==> src/rtl/writeback_ctrl_pkg.sv <==
// writeback_ctrl_pkg
// Shared definitions for the register-file write-back sequencer:
//   - estado_t : 2-bit FSM state encoding (IDLE, EXEC, MEM_WAIT, WRITE)
//   - TIPO_*   : encodings of the write-back source carried on `tipo`
//   - selecoes_de() : maps a write-back type onto the {selecao2, selecao1}
//                     mux select pair (one-hot or zero, never both high)
package writeback_ctrl_pkg;

    typedef enum logic [1:0] {
        ST_IDLE     = 2'd0,
        ST_EXEC     = 2'd1,
        ST_MEM_WAIT = 2'd2,
        ST_WRITE    = 2'd3
    } estado_t;

    localparam logic [1:0] TIPO_ULA    = 2'b00;
    localparam logic [1:0] TIPO_MEM    = 2'b01;
    localparam logic [1:0] TIPO_PC     = 2'b10;
    localparam logic [1:0] TIPO_NENHUM = 2'b11;

    localparam int unsigned WATCHDOG_WIDTH = 8;

    // Returns {selecao2, selecao1}; ALU and no-write keep the mux on its default input.
    function automatic logic [1:0] selecoes_de(input logic [1:0] tipo);
        logic [1:0] sel;
        case (tipo)
            TIPO_MEM: sel = 2'b01;
            TIPO_PC:  sel = 2'b10;
            default:  sel = 2'b00;
        endcase
        return sel;
    endfunction

endpackage

==> src/rtl/writeback_ctrl_watchdog.sv <==
// writeback_watchdog
// 8-bit cycle counter that bounds the time spent waiting for data memory.
// Ports:
//   clock_i    : clock, rising edge
//   reset_n_i  : asynchronous active-low reset
//   limpa_i    : synchronous clear (held while not waiting on memory)
//   habilita_i : count enable (one increment per waiting cycle)
//   expirou_o  : high during the waiting cycle in which the count reaches LIMITE
module writeback_watchdog
    import writeback_ctrl_pkg::*;
#(
    parameter int unsigned LIMITE = 16
) (
    input  logic clock_i,
    input  logic reset_n_i,
    input  logic limpa_i,
    input  logic habilita_i,
    output logic expirou_o
);

    // The count during the k-th waiting cycle is k-1, so the limit is hit one below LIMITE.
    localparam logic [WATCHDOG_WIDTH-1:0] ULTIMO = WATCHDOG_WIDTH'(LIMITE - 1);

    logic [WATCHDOG_WIDTH-1:0] conta_q;

    // Wait-cycle counter: clear outside the wait, increment while waiting.
    always_ff @(posedge clock_i or negedge reset_n_i) begin
        if (!reset_n_i) begin
            conta_q <= {WATCHDOG_WIDTH{1'b0}};
        end else if (limpa_i) begin
            conta_q <= {WATCHDOG_WIDTH{1'b0}};
        end else if (habilita_i) begin
            conta_q <= conta_q + {{(WATCHDOG_WIDTH-1){1'b0}}, 1'b1};
        end else begin
            conta_q <= conta_q;
        end
    end

    assign expirou_o = habilita_i && (conta_q == ULTIMO);

endmodule

==> src/rtl/writeback_ctrl.sv <==
// writeback_ctrl
// Multicycle sequencer for the register-file write-back path. One instruction
// at a time is stepped through EXEC, an optional MEM_WAIT and a WRITE cycle.
// Every output is a register; nothing passes combinationally from input to output.
// Optional feature: define WRITEBACK_CTRL_TIMEOUT_EN to abort a MEM_WAIT
// that lasts TIMEOUT_CICLOS cycles (pulses `erro`); otherwise the wait is
// unbounded and `erro` is constant 0.
// Ports:
//   clock, reset_n         : clock (rising edge), asynchronous active-low reset
//   inicio, tipo, rd_entrada : start request, write-back source, destination
//   mem_pronto             : data-memory read data valid
//   mem_req                : memory request, high throughout MEM_WAIT
//   selecao1, selecao2     : write-back mux selects (memory / PC)
//   escreve_reg, rd_saida  : register-file write enable and address
//   ocupado, concluido, erro : busy, retire pulse, timeout pulse
module writeback_ctrl
    import writeback_ctrl_pkg::*;
#(
    parameter int unsigned REG_ADDR_WIDTH = 5,
    parameter int unsigned TIMEOUT_CICLOS = 16
) (
    input  logic                      clock,
    input  logic                      reset_n,
    input  logic                      inicio,
    input  logic [1:0]                tipo,
    input  logic [REG_ADDR_WIDTH-1:0] rd_entrada,
    input  logic                      mem_pronto,
    output logic                      mem_req,
    output logic                      selecao1,
    output logic                      selecao2,
    output logic                      escreve_reg,
    output logic [REG_ADDR_WIDTH-1:0] rd_saida,
    output logic                      ocupado,
    output logic                      concluido,
    output logic                      erro
);

    estado_t                   estado_q;
    logic [1:0]                tipo_q;
    logic [REG_ADDR_WIDTH-1:0] rd_q;
    logic                      mem_req_q;
    logic                      sel1_q;
    logic                      sel2_q;
    logic                      escreve_q;
    logic                      ocupado_q;
    logic                      concluido_q;
    logic                      erro_q;
    logic                      timeout_s;

`ifdef WRITEBACK_CTRL_TIMEOUT_EN
    writeback_watchdog #(
        .LIMITE     (TIMEOUT_CICLOS)
    ) u_watchdog (
        .clock_i    (clock),
        .reset_n_i  (reset_n),
        .limpa_i    (estado_q != ST_MEM_WAIT),
        .habilita_i (estado_q == ST_MEM_WAIT),
        .expirou_o  (timeout_s)
    );
`else
    localparam logic [7:0] TIMEOUT_LIMITE = 8'(TIMEOUT_CICLOS);
    logic unused_timeout_s;
    assign unused_timeout_s = ^TIMEOUT_LIMITE;
    assign timeout_s        = 1'b0;
`endif

    // Sequencer FSM; every output is registered together with the next state.
    always_ff @(posedge clock or negedge reset_n) begin
        if (!reset_n) begin
            estado_q    <= ST_IDLE;
            tipo_q      <= TIPO_ULA;
            rd_q        <= {REG_ADDR_WIDTH{1'b0}};
            mem_req_q   <= 1'b0;
            sel1_q      <= 1'b0;
            sel2_q      <= 1'b0;
            escreve_q   <= 1'b0;
            ocupado_q   <= 1'b0;
            concluido_q <= 1'b0;
            erro_q      <= 1'b0;
        end else begin
            // Pulse outputs default low; only the transitions below raise them.
            escreve_q   <= 1'b0;
            concluido_q <= 1'b0;
            erro_q      <= 1'b0;
            case (estado_q)
                ST_IDLE: begin
                    if (inicio) begin
                        estado_q  <= ST_EXEC;
                        tipo_q    <= tipo;
                        rd_q      <= rd_entrada;
                        {sel2_q, sel1_q} <= selecoes_de(tipo);
                        ocupado_q <= 1'b1;
                    end else begin
                        estado_q  <= ST_IDLE;
                    end
                end
                ST_EXEC: begin
                    case (tipo_q)
                        TIPO_MEM: begin
                            estado_q  <= ST_MEM_WAIT;
                            mem_req_q <= 1'b1;
                        end
                        TIPO_ULA, TIPO_PC: begin
                            estado_q    <= ST_WRITE;
                            escreve_q   <= 1'b1;
                            concluido_q <= 1'b1;
                        end
                        default: begin
                            // No-write retires straight from EXEC.
                            estado_q    <= ST_IDLE;
                            concluido_q <= 1'b1;
                            ocupado_q   <= 1'b0;
                            sel1_q      <= 1'b0;
                            sel2_q      <= 1'b0;
                        end
                    endcase
                end
                ST_MEM_WAIT: begin
                    // Data arriving on the limit cycle still wins over the timeout.
                    if (mem_pronto) begin
                        estado_q    <= ST_WRITE;
                        mem_req_q   <= 1'b0;
                        escreve_q   <= 1'b1;
                        concluido_q <= 1'b1;
                    end else if (timeout_s) begin
                        estado_q    <= ST_IDLE;
                        mem_req_q   <= 1'b0;
                        erro_q      <= 1'b1;
                        ocupado_q   <= 1'b0;
                        sel1_q      <= 1'b0;
                        sel2_q      <= 1'b0;
                    end else begin
                        estado_q    <= ST_MEM_WAIT;
                    end
                end
                ST_WRITE: begin
                    estado_q  <= ST_IDLE;
                    ocupado_q <= 1'b0;
                    sel1_q    <= 1'b0;
                    sel2_q    <= 1'b0;
                end
                default: begin
                    estado_q  <= ST_IDLE;
                    mem_req_q <= 1'b0;
                    ocupado_q <= 1'b0;
                    sel1_q    <= 1'b0;
                    sel2_q    <= 1'b0;
                end
            endcase
        end
    end

    assign mem_req     = mem_req_q;
    assign selecao1    = sel1_q;
    assign selecao2    = sel2_q;
    assign escreve_reg = escreve_q;
    assign rd_saida    = rd_q;
    assign ocupado     = ocupado_q;
    assign concluido   = concluido_q;
    assign erro        = erro_q;

endmodule

==> config.mk <==
export PLATFORM = asap7
export DESIGN_NAME = writeback_ctrl
export DESIGN_NICKNAME = d
export VERILOG_FILES = /design/src/rtl/writeback_ctrl_pkg.sv /design/src/rtl/writeback_ctrl_watchdog.sv /design/src/rtl/writeback_ctrl.sv
export SDC_FILE = /design/constraint.sdc
export NUM_CORES = 1
export LEC_CHECK = 0
export BUFFER_PORTS_ARGS = -buffer_cell BUFx2_ASAP7_75t_R
export CELL_PAD_IN_SITES_DETAIL_PLACEMENT = 0
export CELL_PAD_IN_SITES_GLOBAL_PLACEMENT = 1
export CORE_ASPECT_RATIO = 0.9
export CORE_UTILIZATION = 40
export CORNER = TC
export CTS_CLUSTER_SIZE = 28
export DETAILED_ROUTE_END_ITERATION = 10
export PLACE_DENSITY_LB_ADDON = 0.2
export SYNTH_ARGS = -nofsm -noshare
export SYNTH_HDL_FRONTEND = slang
export SYNTH_SLANG_ARGS = --single-unit
==> constraint.sdc <==
# times in ps, capacitances in fF
create_clock -name clock -period 230 [get_ports clock]
set_input_delay 46 -clock clock [delete_from_list [all_inputs] [get_ports clock]]
set_output_delay 46 -clock clock [all_outputs]
set_load 5 [all_outputs]
==> asap7_excerpts/config.mk <==
# Some lines of asap7/config.mk
# A value set with ?= is a default, which the design's own settings replace.
export DONT_USE_CELLS          = *x1p*_ASAP7* *xp*_ASAP7*
export DONT_USE_CELLS          += SDF* ICG*
export IO_PLACER_H             ?= M4
export IO_PLACER_V             ?= M5
export MIN_ROUTING_LAYER       ?= M2
export MIN_CLK_ROUTING_LAYER   ?= M4
export MAX_ROUTING_LAYER       ?= M7
==> asap7_excerpts/tech.lef <==
# Some lines of asap7/lef/asap7_tech_1x_201209.lef
LAYER M1
  TYPE ROUTING ;
  DIRECTION VERTICAL ;
  PITCH 0.036 ;
  WIDTH 0.018 ;
END M1
LAYER M2
  TYPE ROUTING ;
  DIRECTION HORIZONTAL ;
  WIDTH 0.018 ;
  PITCH 0.045 0.036 ;
END M2
LAYER M3
  TYPE ROUTING ;
  DIRECTION VERTICAL ;
  PITCH 0.036 ;
  WIDTH 0.018 ;
END M3
LAYER M4
  TYPE ROUTING ;
  DIRECTION HORIZONTAL ;
  PITCH 0.048 ;
  WIDTH 0.024 ;
END M4
LAYER M5
  TYPE ROUTING ;
  DIRECTION VERTICAL ;
  PITCH 0.048 ;
  WIDTH 0.024 ;
END M5
LAYER M6
  TYPE ROUTING ;
  DIRECTION HORIZONTAL ;
  PITCH 0.064 ;
  WIDTH 0.032 ;
END M6
LAYER M7
  TYPE ROUTING ;
  DIRECTION VERTICAL ;
  PITCH 0.064 ;
  WIDTH 0.032 ;
  TYPE ROUTING ;
  DIRECTION VERTICAL ;
END M7
# Some lines of asap7/lef/asap7sc7p5t_28_R_1x_220121a.lef
SITE asap7sc7p5t
  CLASS CORE ;
  SIZE 0.054 BY 0.270 ;
END asap7sc7p5t
==> asap7_excerpts/setRC.tcl <==
# Some lines of asap7/setRC.tcl
# Resistance in kohm and capacitance in fF, per um of wire. Final timing uses extracted values instead.
set_layer_rc -layer M2 -resistance 4.62311E-02 -capacitance 1.84542E-01
set_layer_rc -layer M3 -resistance 3.63251E-02 -capacitance 1.53955E-01
set_layer_rc -layer M4 -resistance 2.03083E-02 -capacitance 1.89434E-01
set_layer_rc -layer M5 -resistance 1.93005E-02 -capacitance 1.71593E-01
set_layer_rc -layer M6 -resistance 1.18619E-02 -capacitance 1.76146E-01
set_layer_rc -layer M7 -resistance 1.25311E-02 -capacitance 1.47030E-01
set_wire_rc -signal -resistance 3.23151E-02 -capacitance 1.73323E-01
set_wire_rc -clock -resistance 5.13971E-02 -capacitance 1.44549E-01
==> asap7_excerpts/cells.lib <==
/* An excerpt, not the whole library; the values are those that the flow read. It holds, for a
   selection of cell families, the type with the most instances after synthesis of run 1. It also
   covers part of the worst setup path after synthesis of run 1. Delay tables are given for some
   arcs of that path, cut to the rows and columns near its slews and loads. Where several tables fit
   an arc's edges, the slowest sets its delay; tables that set no delay on this path are left out.
   Further tables are examples, with their first few index points only. Units and nominal
   conditions, the same in each file, are given once. Everything else is left out. */
/* asap7/lib/NLDM/asap7sc7p5t_AO_RVT_TT_nldm_211120.lib.gz */
library (asap7sc7p5t_AO_RVT_TT_nldm_211120) {
  delay_model : table_lookup;
  capacitive_load_unit (1,ff);
  leakage_power_unit : "1pW";
  time_unit : "1ps";
  voltage_unit : "1V";
  input_threshold_pct_fall : 50;
  input_threshold_pct_rise : 50;
  nom_temperature : 25;
  nom_voltage : 0.7;
  output_threshold_pct_fall : 50;
  output_threshold_pct_rise : 50;
  slew_lower_threshold_pct_fall : 10;
  slew_lower_threshold_pct_rise : 10;
  slew_upper_threshold_pct_fall : 90;
  slew_upper_threshold_pct_rise : 90;
  operating_conditions (PVT_0P7V_25C) {
    process : 1;
    temperature : 25;
    voltage : 0.7;
  }
  cell (AO21x2_ASAP7_75t_R) {
    area : 0.10206;
    leakage_power () {
      value : 173.034;
    }
    pin (Y) {
      direction : output;
      function : "(A1 * A2) + (B)";
    }
    pin (A1) {
      direction : input;
      capacitance : 0.556339;
    }
    pin (A2) {
      direction : input;
      capacitance : 0.5718;
    }
    pin (B) {
      direction : input;
      capacitance : 0.572446;
    }
  }
}
/* asap7/lib/NLDM/asap7sc7p5t_INVBUF_RVT_TT_nldm_220122.lib.gz */
library (asap7sc7p5t_INVBUF_RVT_TT_nldm_211120) {
  lu_table_template (delay_template_7x7_x1) {
    variable_1 : input_net_transition;
    variable_2 : total_output_net_capacitance;
  }
  cell (BUFx6f_ASAP7_75t_R) {
    area : 0.1458;
    pin (Y) {
      direction : output;
      function : "A";
      timing () {
        related_pin : "A";
        timing_sense : positive_unate;
        timing_type : combinational;
        cell_fall (delay_template_7x7_x1) {
          index_1 ("10, 20");
          index_2 ("5.76, 11.52");
          values ( \
            "19.9362, 23.7036", \
            "23.4789, 27.2467" \
          );
        }
      }
    }
    pin (A) {
      direction : input;
      capacitance : 1.20287;
    }
  }
  cell (INVx1_ASAP7_75t_R) {
    area : 0.04374;
    leakage_power () {
      value : 51.1588;
    }
    pin (Y) {
      direction : output;
      function : "!A";
    }
    pin (A) {
      direction : input;
      capacitance : 0.619928;
    }
  }
}
/* asap7/lib/NLDM/asap7sc7p5t_OA_RVT_TT_nldm_211120.lib.gz */
library (asap7sc7p5t_OA_RVT_TT_nldm_211120) {
  lu_table_template (delay_template_7x7_x1) {
    variable_1 : input_net_transition;
    variable_2 : total_output_net_capacitance;
  }
  cell (OA21x2_ASAP7_75t_R) {
    area : 0.10206;
    pin (Y) {
      direction : output;
      function : "(A1 * B) + (A2 * B)";
      timing () {
        related_pin : "B";
        timing_sense : positive_unate;
        timing_type : combinational;
        when : "(A1 * !A2)";
        cell_rise (delay_template_7x7_x1) {
          index_1 ("10, 20");
          index_2 ("1.44, 2.88, 5.76");
          values ( \
            "22.9436, 26.6196, 33.0126", \
            "25.2324, 28.9025, 35.2839" \
          );
        }
      }
    }
    pin (A1) {
      direction : input;
      capacitance : 0.554684;
    }
    pin (A2) {
      direction : input;
      capacitance : 0.584891;
    }
    pin (B) {
      direction : input;
      capacitance : 0.572654;
    }
  }
}
/* asap7/lib/NLDM/asap7sc7p5t_SEQ_RVT_TT_nldm_220123.lib */
library (asap7sc7p5t_SEQ_RVT_TT_nldm_220123) {
  lu_table_template (delay_template_7x7) {
    variable_1 : input_net_transition;
    variable_2 : total_output_net_capacitance;
  }
  power_lut_template (passive_power_template_7x1) {
    variable_1 : input_transition_time;
  }
  cell (DFFASRHQNx1_ASAP7_75t_R) {
    area : 0.37908;
    leakage_power () {
      value : 288.555;
    }
    pin (QN) {
      direction : output;
      function : "IQN";
      timing () {
        related_pin : "CLK";
        timing_sense : non_unate;
        timing_type : rising_edge;
        cell_fall (delay_template_7x7) {
          index_1 ("5, 10, 20");
          index_2 ("2.88, 5.76");
          values ( \
            "67.2161, 80.6453", \
            "68.9454, 82.3745", \
            "72.3062, 85.7377" \
          );
        }
      }
    }
    pin (CLK) {
      direction : input;
      capacitance : 0.462899;
      internal_power () {
        when : "(!D * !RESETN * !SETN * !QN)";
        rise_power (passive_power_template_7x1) {
          index_1 ("5, 10, 20");
          values ( \
            "0.267014, 0.264108, 0.259228" \
          );
        }
      }
    }
    pin (D) {
      direction : input;
      capacitance : 0.561679;
    }
    pin (RESETN) {
      direction : input;
      capacitance : 0.73979;
    }
    pin (SETN) {
      direction : input;
      capacitance : 1.07945;
    }
    ff (IQN,IQNN) {
      clear : "!SETN";
      clocked_on : "CLK";
      next_state : "!D";
      preset : "!RESETN";
    }
  }
}
/* asap7/lib/NLDM/asap7sc7p5t_SIMPLE_RVT_TT_nldm_211120.lib.gz */
library (asap7sc7p5t_SIMPLE_RVT_TT_nldm_211120) {
  lu_table_template (delay_template_7x7_x1) {
    variable_1 : input_net_transition;
    variable_2 : total_output_net_capacitance;
  }
  cell (AND3x1_ASAP7_75t_R) {
    area : 0.08748;
    pin (Y) {
      direction : output;
      function : "(A * B * C)";
      timing () {
        related_pin : "A";
        timing_sense : positive_unate;
        timing_type : combinational;
        cell_fall (delay_template_7x7_x1) {
          index_1 ("40, 80");
          index_2 ("0.72, 1.44");
          values ( \
            "23.537, 26.3348", \
            "29.7724, 32.7589" \
          );
        }
      }
    }
    pin (A) {
      direction : input;
      capacitance : 0.589755;
    }
    pin (B) {
      direction : input;
      capacitance : 0.553015;
    }
    pin (C) {
      direction : input;
      capacitance : 0.55229;
    }
  }
  cell (NOR2x1_ASAP7_75t_R) {
    area : 0.08748;
    leakage_power () {
      value : 82.0628;
    }
    pin (Y) {
      direction : output;
      function : "(!A * !B)";
    }
    pin (A) {
      direction : input;
      capacitance : 1.00136;
    }
    pin (B) {
      direction : input;
      capacitance : 1.01718;
    }
  }
}
* Word level (Yosys, flattened, before mapping)
Cells that the tools add are included.
** Word-level totals
- Output and inout bits :: 12
- Input bits :: 11
- Bits in registers :: 15
** Cells by class
- Equality and inequality tests :: 11
- Mux-type cells :: 20
- Reductions and logical operators :: 8
- Bitwise gates (word level) :: 1
** Operator list (number)
- 2-to-1 mux 1 bit :: 11
- case mux 1 bit (3 select lines) :: 3
- == test 2 bit (second input constant) :: 4
- != test 2 bit (second input constant) :: 4
- case mux 2 bit (2 select lines) :: 2
- case mux 2 bit (4 select lines) :: 1
- == test 2 x 1 -> 1 bit (second input constant) :: 3
- case mux 1 bit (2 select lines) :: 3
- AND reduction 3 bit :: 2
- zero test 2 bit :: 2
- OR reduction 3 bit :: 1
- AND reduction 2 bit :: 1
- nonzero test 2 bit :: 1
- OR reduction 2 bit :: 1
- NOT 1 bit :: 1

* Longest topological paths before layout
Gate-level depths: netlist of run 1.
- Depth after elaboration :: 4
- Gate-level depth with buffers :: 6

* Worst setup path after synthesis of run 1
OpenSTA, ideal clock, no wires.
- Path type :: flip-flop to flip-flop
- From :: register estado_q[1]
- To :: register rd_q[3] (netlist: rd_saida[3])
- Data arrival time :: 173.0 ps
- Setup time :: 19.0 ps
- Path buffers :: 2
- Setup slack :: 38.0 ps
- Stages on the path, launching flop included :: 6
- Path through :: DFFASRHQNx1 -> AND3x1 -> BUFx6f -> BUFx12f -> NAND2x1 -> OA21x2
** Between the ends
- Word-level cells in the longest chain between the ends :: 2
** Ends and longest elaborated chain
- from (decl) :: line writeback_ctrl.sv:38 : estado_t estado_q;
- from (signal assigned) :: line writeback_ctrl.sv:70 : estado_q <= ST_IDLE;
- from (signal assigned) :: line writeback_ctrl.sv:88 : estado_q <= ST_EXEC;
- from (signal assigned) :: line writeback_ctrl.sv:94 : estado_q <= ST_IDLE;
- zero test 2 bit :: line writeback_ctrl.sv:85 : case (estado_q)
- AND reduction 2 bit (no line)
- to (signal assigned) :: line writeback_ctrl.sv:72 : rd_q <= {REG_ADDR_WIDTH{1'b0}};
- to (signal assigned) :: line writeback_ctrl.sv:90 : rd_q <= rd_entrada;
- to (decl) :: line writeback_ctrl.sv:40 : logic [REG_ADDR_WIDTH-1:0] rd_q;
No other way between the ends.
A chain may end at the register's enable or synchronous reset.

* Final worst setup path of run 1
- From :: register estado_q[0]
- To :: register tipo_q[1]
** Between the ends
- Word-level cells in the longest chain between the ends :: 2
** Ends and longest elaborated chain
- zero test 2 bit :: line writeback_ctrl.sv:85
- AND reduction 2 bit (no line)
- to (signal assigned) :: line writeback_ctrl.sv:89 : tipo_q <= tipo;
- to (decl) :: line writeback_ctrl.sv:39 : logic [1:0] tipo_q;
No other way between the ends.

* Cells and area after synthesis of run 1, for the excerpt's cell types
** Cells by type
- INVx1 :: number 16, area 0.700 sq um
- DFFASRHQNx1 :: number 15, area 5.686 sq um
- AO21x2 :: number 9, area 0.919 sq um
- NOR2x1 :: number 6, area 0.525 sq um
- AND3x1 :: number 3, area 0.262 sq um
- BUFx6f :: number 2, area 0.292 sq um
- OA21x2 :: number 1, area 0.102 sq um
- other types (13) :: number 19, area 1.895 sq um
- all cells :: number 71, area 10.381 sq um

* Slew, load and delay along the worst setup path after synthesis of run 1
OpenSTA, ideal clock, no wires.
** Launch
- Path type :: flip-flop to flip-flop
- Launch clock arrival :: 0.0 ps
** Arc by arc
- DFFASRHQNx1 :: arc CLK to QN, transitions rise to fall, input transition 0.0 ps, fanout 8, output load 4.61 fF, cell delay 73.5 ps, output arrival 73.5 ps
- AND3x1 :: arc A to Y, transitions fall to fall, input transition 49.1 ps, fanout 1, output load 1.20 fF, cell delay 26.9 ps, output arrival 100.4 ps
- BUFx6f :: arc A to Y, transitions fall to fall, input transition 12.4 ps, fanout 7, output load 8.43 fF, cell delay 22.5 ps, output arrival 123.0 ps
- BUFx12f :: arc A to Y, transitions fall to fall, input transition 14.3 ps, fanout 10, output load 6.10 fF, cell delay 19.8 ps, output arrival 142.7 ps
- NAND2x1 :: arc B to Y, transitions fall to rise, input transition 8.8 ps, fanout 1, output load 0.57 fF, cell delay 9.1 ps, output arrival 151.8 ps
- OA21x2 :: arc B to Y, transitions rise to rise, input transition 12.0 ps, fanout 1, output load 0.56 fF, cell delay 21.2 ps, output arrival 173.0 ps
** End of the path
- Data arrival time :: 173.0 ps
- Data required time :: 211.0 ps
- Setup slack :: 38.0 ps

==> results of run 1 <==
-- cells in the final DEF (no fill, tap or decap) --
master / count
AND2x2: 1
AND3x1: 3
AND5x1: 2
AO21x1: 4
AO21x2: 9
AOI21x1: 1
BUFx2: 25
BUFx6f: 1
DFFASRHQNx1: 15
INVx1: 16
INVx3: 1
NAND2x1: 3
NOR2x1: 6
OA211x2: 1
OA21x2: 1
OA22x2: 1
OR2x2: 1
TIEHIx1: 15
TIELOx1: 1
-- power by group through the flow --
stage | clock network [uW] | logic [uW] | registers (uW)
CTS | 43.2 | 195 | 156
detailed placement | 0 | 194 | 158
global route | 45.8 | 203 | 158
finish | 41.5 | 194 | 156
floorplan | 0 | 175 | 149
global placement | 0 | 194 | 158
-- synth_stat cells --
library cell / count / area share (%)
NOR2x1: 6 / 5.1
AND2x2: 1 / 0.84
OA22x2: 1 / 1.4
NAND2x1: 3 / 2.5
OA211x2: 1 / 1.1
OA21x2: 1 / 0.98
BUFx6f: 2 / 2.8
AO21x2: 9 / 8.8
BUFx2: 1 / 0.70
AO21x1: 4 / 3.4
AOI21x1: 1 / 1.1
AND5x1: 2 / 2.2
DFFASRHQNx1: 15 / 55
INVx1: 16 / 6.7
TIEHIx1: 1 / 0.42
INVx3: 1 / 0.70
BUFx12f: 1 / 2.5
TIELOx1: 1 / 0.42
AND3x1: 3 / 2.5
OR2x2: 1 / 0.84
-- worst paths after layout --
kind                                  startpoint                      end
max                        estado_q[0]$_DFF_PN0_    tipo_q[1]$_DFFE_PN0P_
max in group asynchronous                reset_n      concluido$_DFF_PN0_
min                                      reset_n  rd_saida[4]$_DFFE_PN0P_
max reg2reg                estado_q[0]$_DFF_PN0_    tipo_q[1]$_DFFE_PN0P_
min reg2reg                 selecao1$_DFFE_PN0P_     selecao1$_DFFE_PN0P_
min in group clock                 rd_entrada[4]  rd_saida[4]$_DFFE_PN0P_
-- stage by stage --
| stage | hold slack, ps | total power (uW) | util, % | setup WS [ps] |
|---|---|---|---|---|
| CTS | 2.67 | 394 | 54.9 | 24.6 |
| global route | 2.29 | 407 | 54.9 | 20.1 |
| global placement | 54.8 | 352 | 53.7 | 33.2 |
| finish | 2.46 | 391 | 54.9 | 26.9 |
| detailed placement | 55.4 | 352 | 53.7 | 31.9 |
| floorplan | 24.8 | 324 | - | 38.0 |
-- logic make-up (layout without fill, tap and decap cells) --
family | count (synthesis) | in the layout | share of synthesized area [%]
flip-flops | 15 | 15 | 54.8
other | 2 | 16 | 0.843
AO/OA/AOI/OAI | 17 | 17 | 16.9
AND/OR/NAND/NOR | 16 | 16 | 14.0
buffers and inverters | 21 | 43 | 13.5
-- layout make-up --
cell class / instances / area, um^2 / share of cell area, %
Tap cell: 34 / 0.991 / 7.44
Sequential cell: 15 / 5.69 / 42.7
Timing Repair Buffer: 22 / 1.68 / 12.6
Multi-Input combinational cell: 33 / 3.21 / 24.1
Tie cell: 16 / 0.700 / 5.25
Clock buffer: 4 / 0.292 / 2.19
Inverter: 17 / 0.773 / 5.80
-- layer usage --
layer | part of all wire, % | up-vias
M1 | - | 273
M2 | 39 | 345
M3 | 40 | 50
M4 | 10 | 17
M5 | 9.8 | 0
M6 | 0 | 0
M7 | 0 | -
==> results.toml, run 1 <==
[grt]
m3_usage_pct = 7.56
grt_max_degree = 16
grt-busiest-layer = "M2"
grt_pass1_vias = 654
grtUsagem2_pct = 9.96
grt_pass1_wl_um = 278
gr-total-overflow = 0
track_usage_pct = 4.65
globalRoutem4Util_pct = 2.08

[place]
hpwl_um = 128
placed_cells = 137
place_congestion = 0.490
port_buffers = 21
placed_cell_area_um2 = 13.0

[setup_path]
crit_path_max_fanout = 15
critical_path_class = "reg -> reg"
slowest_delay_ps = 90
path_delay_family = "flip-flops"
start_kind = "flip-flop"
slowest_stage = "DFFASRHQNx1"
arrival_ps = 243
cp.depth = 4
reg2reg_depth = 4
reg2reg_slack_ps = 27
cp-end-kind = "flip-flop"
path_buf_inv = 1
path_cells = "AND3x1 > BUFx6f > NOR2x1 > AO21x2"
critPathRequiredTime_ps = 270

[power]
p_comb_share_pct = 49.5
peakVddDrop_v = 0.00957
seq_power_share_pct = 39.8
p_per_area_nw_per_um2 = 29300
p_sw_uw = 161
intPower_uw = 230
switching_share_pct = 41.1
leakagePower_uw = 0.00800
clkPwrFrac_pct = 10.6

[clock_tree]
cts_buffers = 3
cts_resized = 0
cts_setup_buffers = 0
holdBufCountCts = 0
cts_tree = "done"
clkTransAtPathRegs_ps = 27
insertion_delay_ps = 43
root_buffer = "BUFx2"
clk_path_buf_depth = 2
htreeDepth = 1
clkSinkCount = 15

[yosys]
syn_area_per_cell_um2 = 0.146
syn_area_um2 = 10.4
yosysWarnings = 1
syn_inst = 71
synth_seq_area_share_pct = 54.8
ys_ff_latch = 15
synth_cell_types = 20

[detailed_routing]
dr_wl_m4_um = 17
via_per_inst = 4.86
wl_per_cell_um = 1.16
route.m3.wl_um = 65
drtIter0Drc = 11
finalWirelength_um = 164
ant_nets = 0
drt_pre_antenna_iters = 2
drc_errors = 0
m2_length_um = 64
vias = 685

[layout]
design_area_um2 = 13.3
largest_register_ffs = 5
fin_cells = 141
syn2layout_area_growth_pct = 28.4
nFillCells = 140
drive_gt1_share_pct = 38.3
fin_nets = 119
antenna_cells = 0

[sta]
drv_slew = 0
period_needed_ps = 203
setup_violations = 0
hold_viol = 0
slew_headroom_pct = 77.1
setup_tns_ps = 0
max_slew.worst_pin.slew_ps = 73.2
fmax_mhz = 4920
finalClockSkew_ps = 3.09
rsz0062_at_grt = "no"
fin_crit_sh_pct = 88.3

[die]
pin_count = 23
core_area_um2 = 24.3
rows = 17
die-area_um2 = 50.3
die-width_um = 7.37
die_h_um = 6.83
initial_core_util_pct = 42.7

[run]
maxCapViolCount = 0

[min_path]
hp-class = "in -> async"

[status]
outcome = "finished, final reports clean"
Note: power is estimated with default switching activity, not from simulation.
==> run 2: changes to the inputs <==
--- a/config.mk
+++ b/config.mk
@@ -8,7 +8,6 @@
 export BUFFER_PORTS_ARGS = -buffer_cell BUFx2_ASAP7_75t_R
 export CELL_PAD_IN_SITES_DETAIL_PLACEMENT = 0
 export CELL_PAD_IN_SITES_GLOBAL_PLACEMENT = 1
-export CORE_ASPECT_RATIO = 0.9
 export CORE_UTILIZATION = 40
 export CORNER = TC
 export CTS_CLUSTER_SIZE = 28
==> run 2 against run 1 <==
  * Clock-buffer cell count unchanged
  * Combinational power barely moved
  * Fmax fell by 3.0%
  * Critical path depth is the same
  * Wire length decreased by 0.61%
  * Clock skew rose by 0.050 ps
  * Register-to-register slack got worse by 6 ps
  * Critical endpoint is now rd_saida[3]$_DFFE_PN0P_
==> results.toml, run 2 (same netlist as run 1, synthesis figures left out) <==
[sta]
fmax_mhz = 4780
holdWs_ps = 3.45
drv_slew = 0
worst_slack_ps = 20.6
setup_tns_ps = 0
slew_headroom_pct = 77.2
rsz0062_at_grt = "no"
setup_violations = 0
finalClockSkew_ps = 3.14
max_slew.worst_pin.slew_ps = 73.0
period_needed_ps = 209
hold_viol = 0
fin_crit_sh_pct = 91.0

[min_path]
hp-class = "in -> async"

[clock_tree]
htreeDepth = 1
cts_resized = 0
cts_tree = "done"
root_buffer = "BUFx2"
insertion_delay_ps = 42
holdBufCountCts = 0
cts_setup_buffers = 0
cts_buffers = 3
clkTransAtPathRegs_ps = 26
clk_path_buf_depth = 2
clkSinkCount = 15

[detailed_routing]
dr_wl_m4_um = 16
drc_errors = 0
top_layer = "M5"
vias = 693
via_per_inst = 4.85
ant_nets = 0
finalWirelength_um = 163
wl_per_cell_um = 1.14
drt_pre_antenna_iters = 2
route.m3.wl_um = 72
drtIter0Drc = 7
m2_length_um = 67

[power]
peakVddDrop_v = 0.00973
p_per_area_nw_per_um2 = 29200
leakagePower_uw = 0.00786
design_power_total_uw = 389

[setup_path]
path_buf_inv = 1
arrival_ps = 236
cp-end-kind = "flip-flop"
crit_path_max_fanout = 16
reg2reg_slack_ps = 21
critical_path_class = "reg -> reg"
slowest_delay_ps = 91
regToRegEndpoint = "rd_saida[3]$_DFFE_PN0P_"
path_delay_family = "flip-flops"
path_cells = "AND3x1 > BUFx3 > NAND2x1 > OA21x2"
critPathRequiredTime_ps = 256
r2r_start = "estado_q[0]$_DFF_PN0_"
reg2reg_depth = 4
start_kind = "flip-flop"
slowest_stage = "DFFASRHQNx1"

[grt]
grt_pass1_wl_um = 282
grt_pass1_vias = 684
gr-total-overflow = 0
grt_max_degree = 17
track_usage_pct = 4.38

[die]
rows = 18
initial_core_util_pct = 42.5
die-width_um = 7.09
die-area_um2 = 50.3
core_area_um2 = 24.4
pin_count = 23
die_h_um = 7.09

[layout]
multi_input_area_um2 = 3.21
nFillCells = 146
final_cell_mix = "BUFx2, INVx1, DFFASRHQNx1, TIEHIx1, AO21x2"
syn2layout_area_growth_pct = 28.4
drive_gt1_share_pct = 38.3
final_common_cell = "BUFx2"
antenna_cells = 0
fin_nets = 119
fin_cells = 143
largest_register_ffs = 5
regArea_um2 = 5.69

[status]
outcome = "finished, final reports clean"

[place]
pre_cts_ws_ps = 26.5
hpwl_um = 129
port_buffers = 21
place_congestion = 0.478
placed_cells = 139

[run]
maxCapViolCount = 0
==> run 2: final cells by class <==
type | count | share of cell area [%]
multi-input combinational | 33 | 24.1
inverter | 17 | 5.80
timing repair buffer | 22 | 12.1
clock buffer | 4 | 2.19
tie | 16 | 5.25
sequential | 15 | 42.7
tap | 36 | 7.88
==> run 2: worst max-delay path by stage <==
stage	slack, ps	cells past startpoint	start	end
floorplan	38	5	estado_q[1]$_DFF_PN0_	rd_saida[3]$_DFFE_PN0P_
global placement	29	4	estado_q[0]$_DFF_PN0_	tipo_q[0]$_DFFE_PN0P_
detailed placement	26	4	estado_q[0]$_DFF_PN0_	rd_saida[3]$_DFFE_PN0P_
CTS	22	4	estado_q[0]$_DFF_PN0_	rd_saida[3]$_DFFE_PN0P_
global route	16	4	estado_q[0]$_DFF_PN0_	rd_saida[3]$_DFFE_PN0P_
finish	21	4	estado_q[0]$_DFF_PN0_	rd_saida[3]$_DFFE_PN0P_
==> run 2: worst register-to-register path: cells and delay by family (launching register included) <==
| family | cells | stage delay (ps) |
|---|---|---|
| AO/OA/AOI/OAI | 1 | 23 |
| buffers and inverters | 1 | 32 |
| flip-flops | 1 | 91 |
| AND/OR/NAND/NOR | 2 | 48 |
==> run 2: report_power, final <==
group / leakage, uW / internal (uW) / switching, uW
clock network: 0.000273 / 17.7 / 23.7
registers: 0.00250 / 124 / 31.6
logic: 0.00508 / 87.0 / 105
==> run 2: per-stage QoR <==
| stage | cell area (um^2) | util, % |
|---|---|---|
| final | 13.3 | 54.6 |
| after global routing | 13.3 | 54.6 |
| after CTS | 13.3 | 54.6 |
| after detailed placement | 13.0 | 53.4 |
| after global placement | 13.0 | 53.4 |
| after floorplan | 11.0 | - |
==> run 2: metal layers <==
layer,vias to the layer above,GRT usage (%)
M1,273,-
M2,364,9.46
M3,41,8.23
M4,15,2.09
M5,0,1.88
M6,0,0
M7,-,0
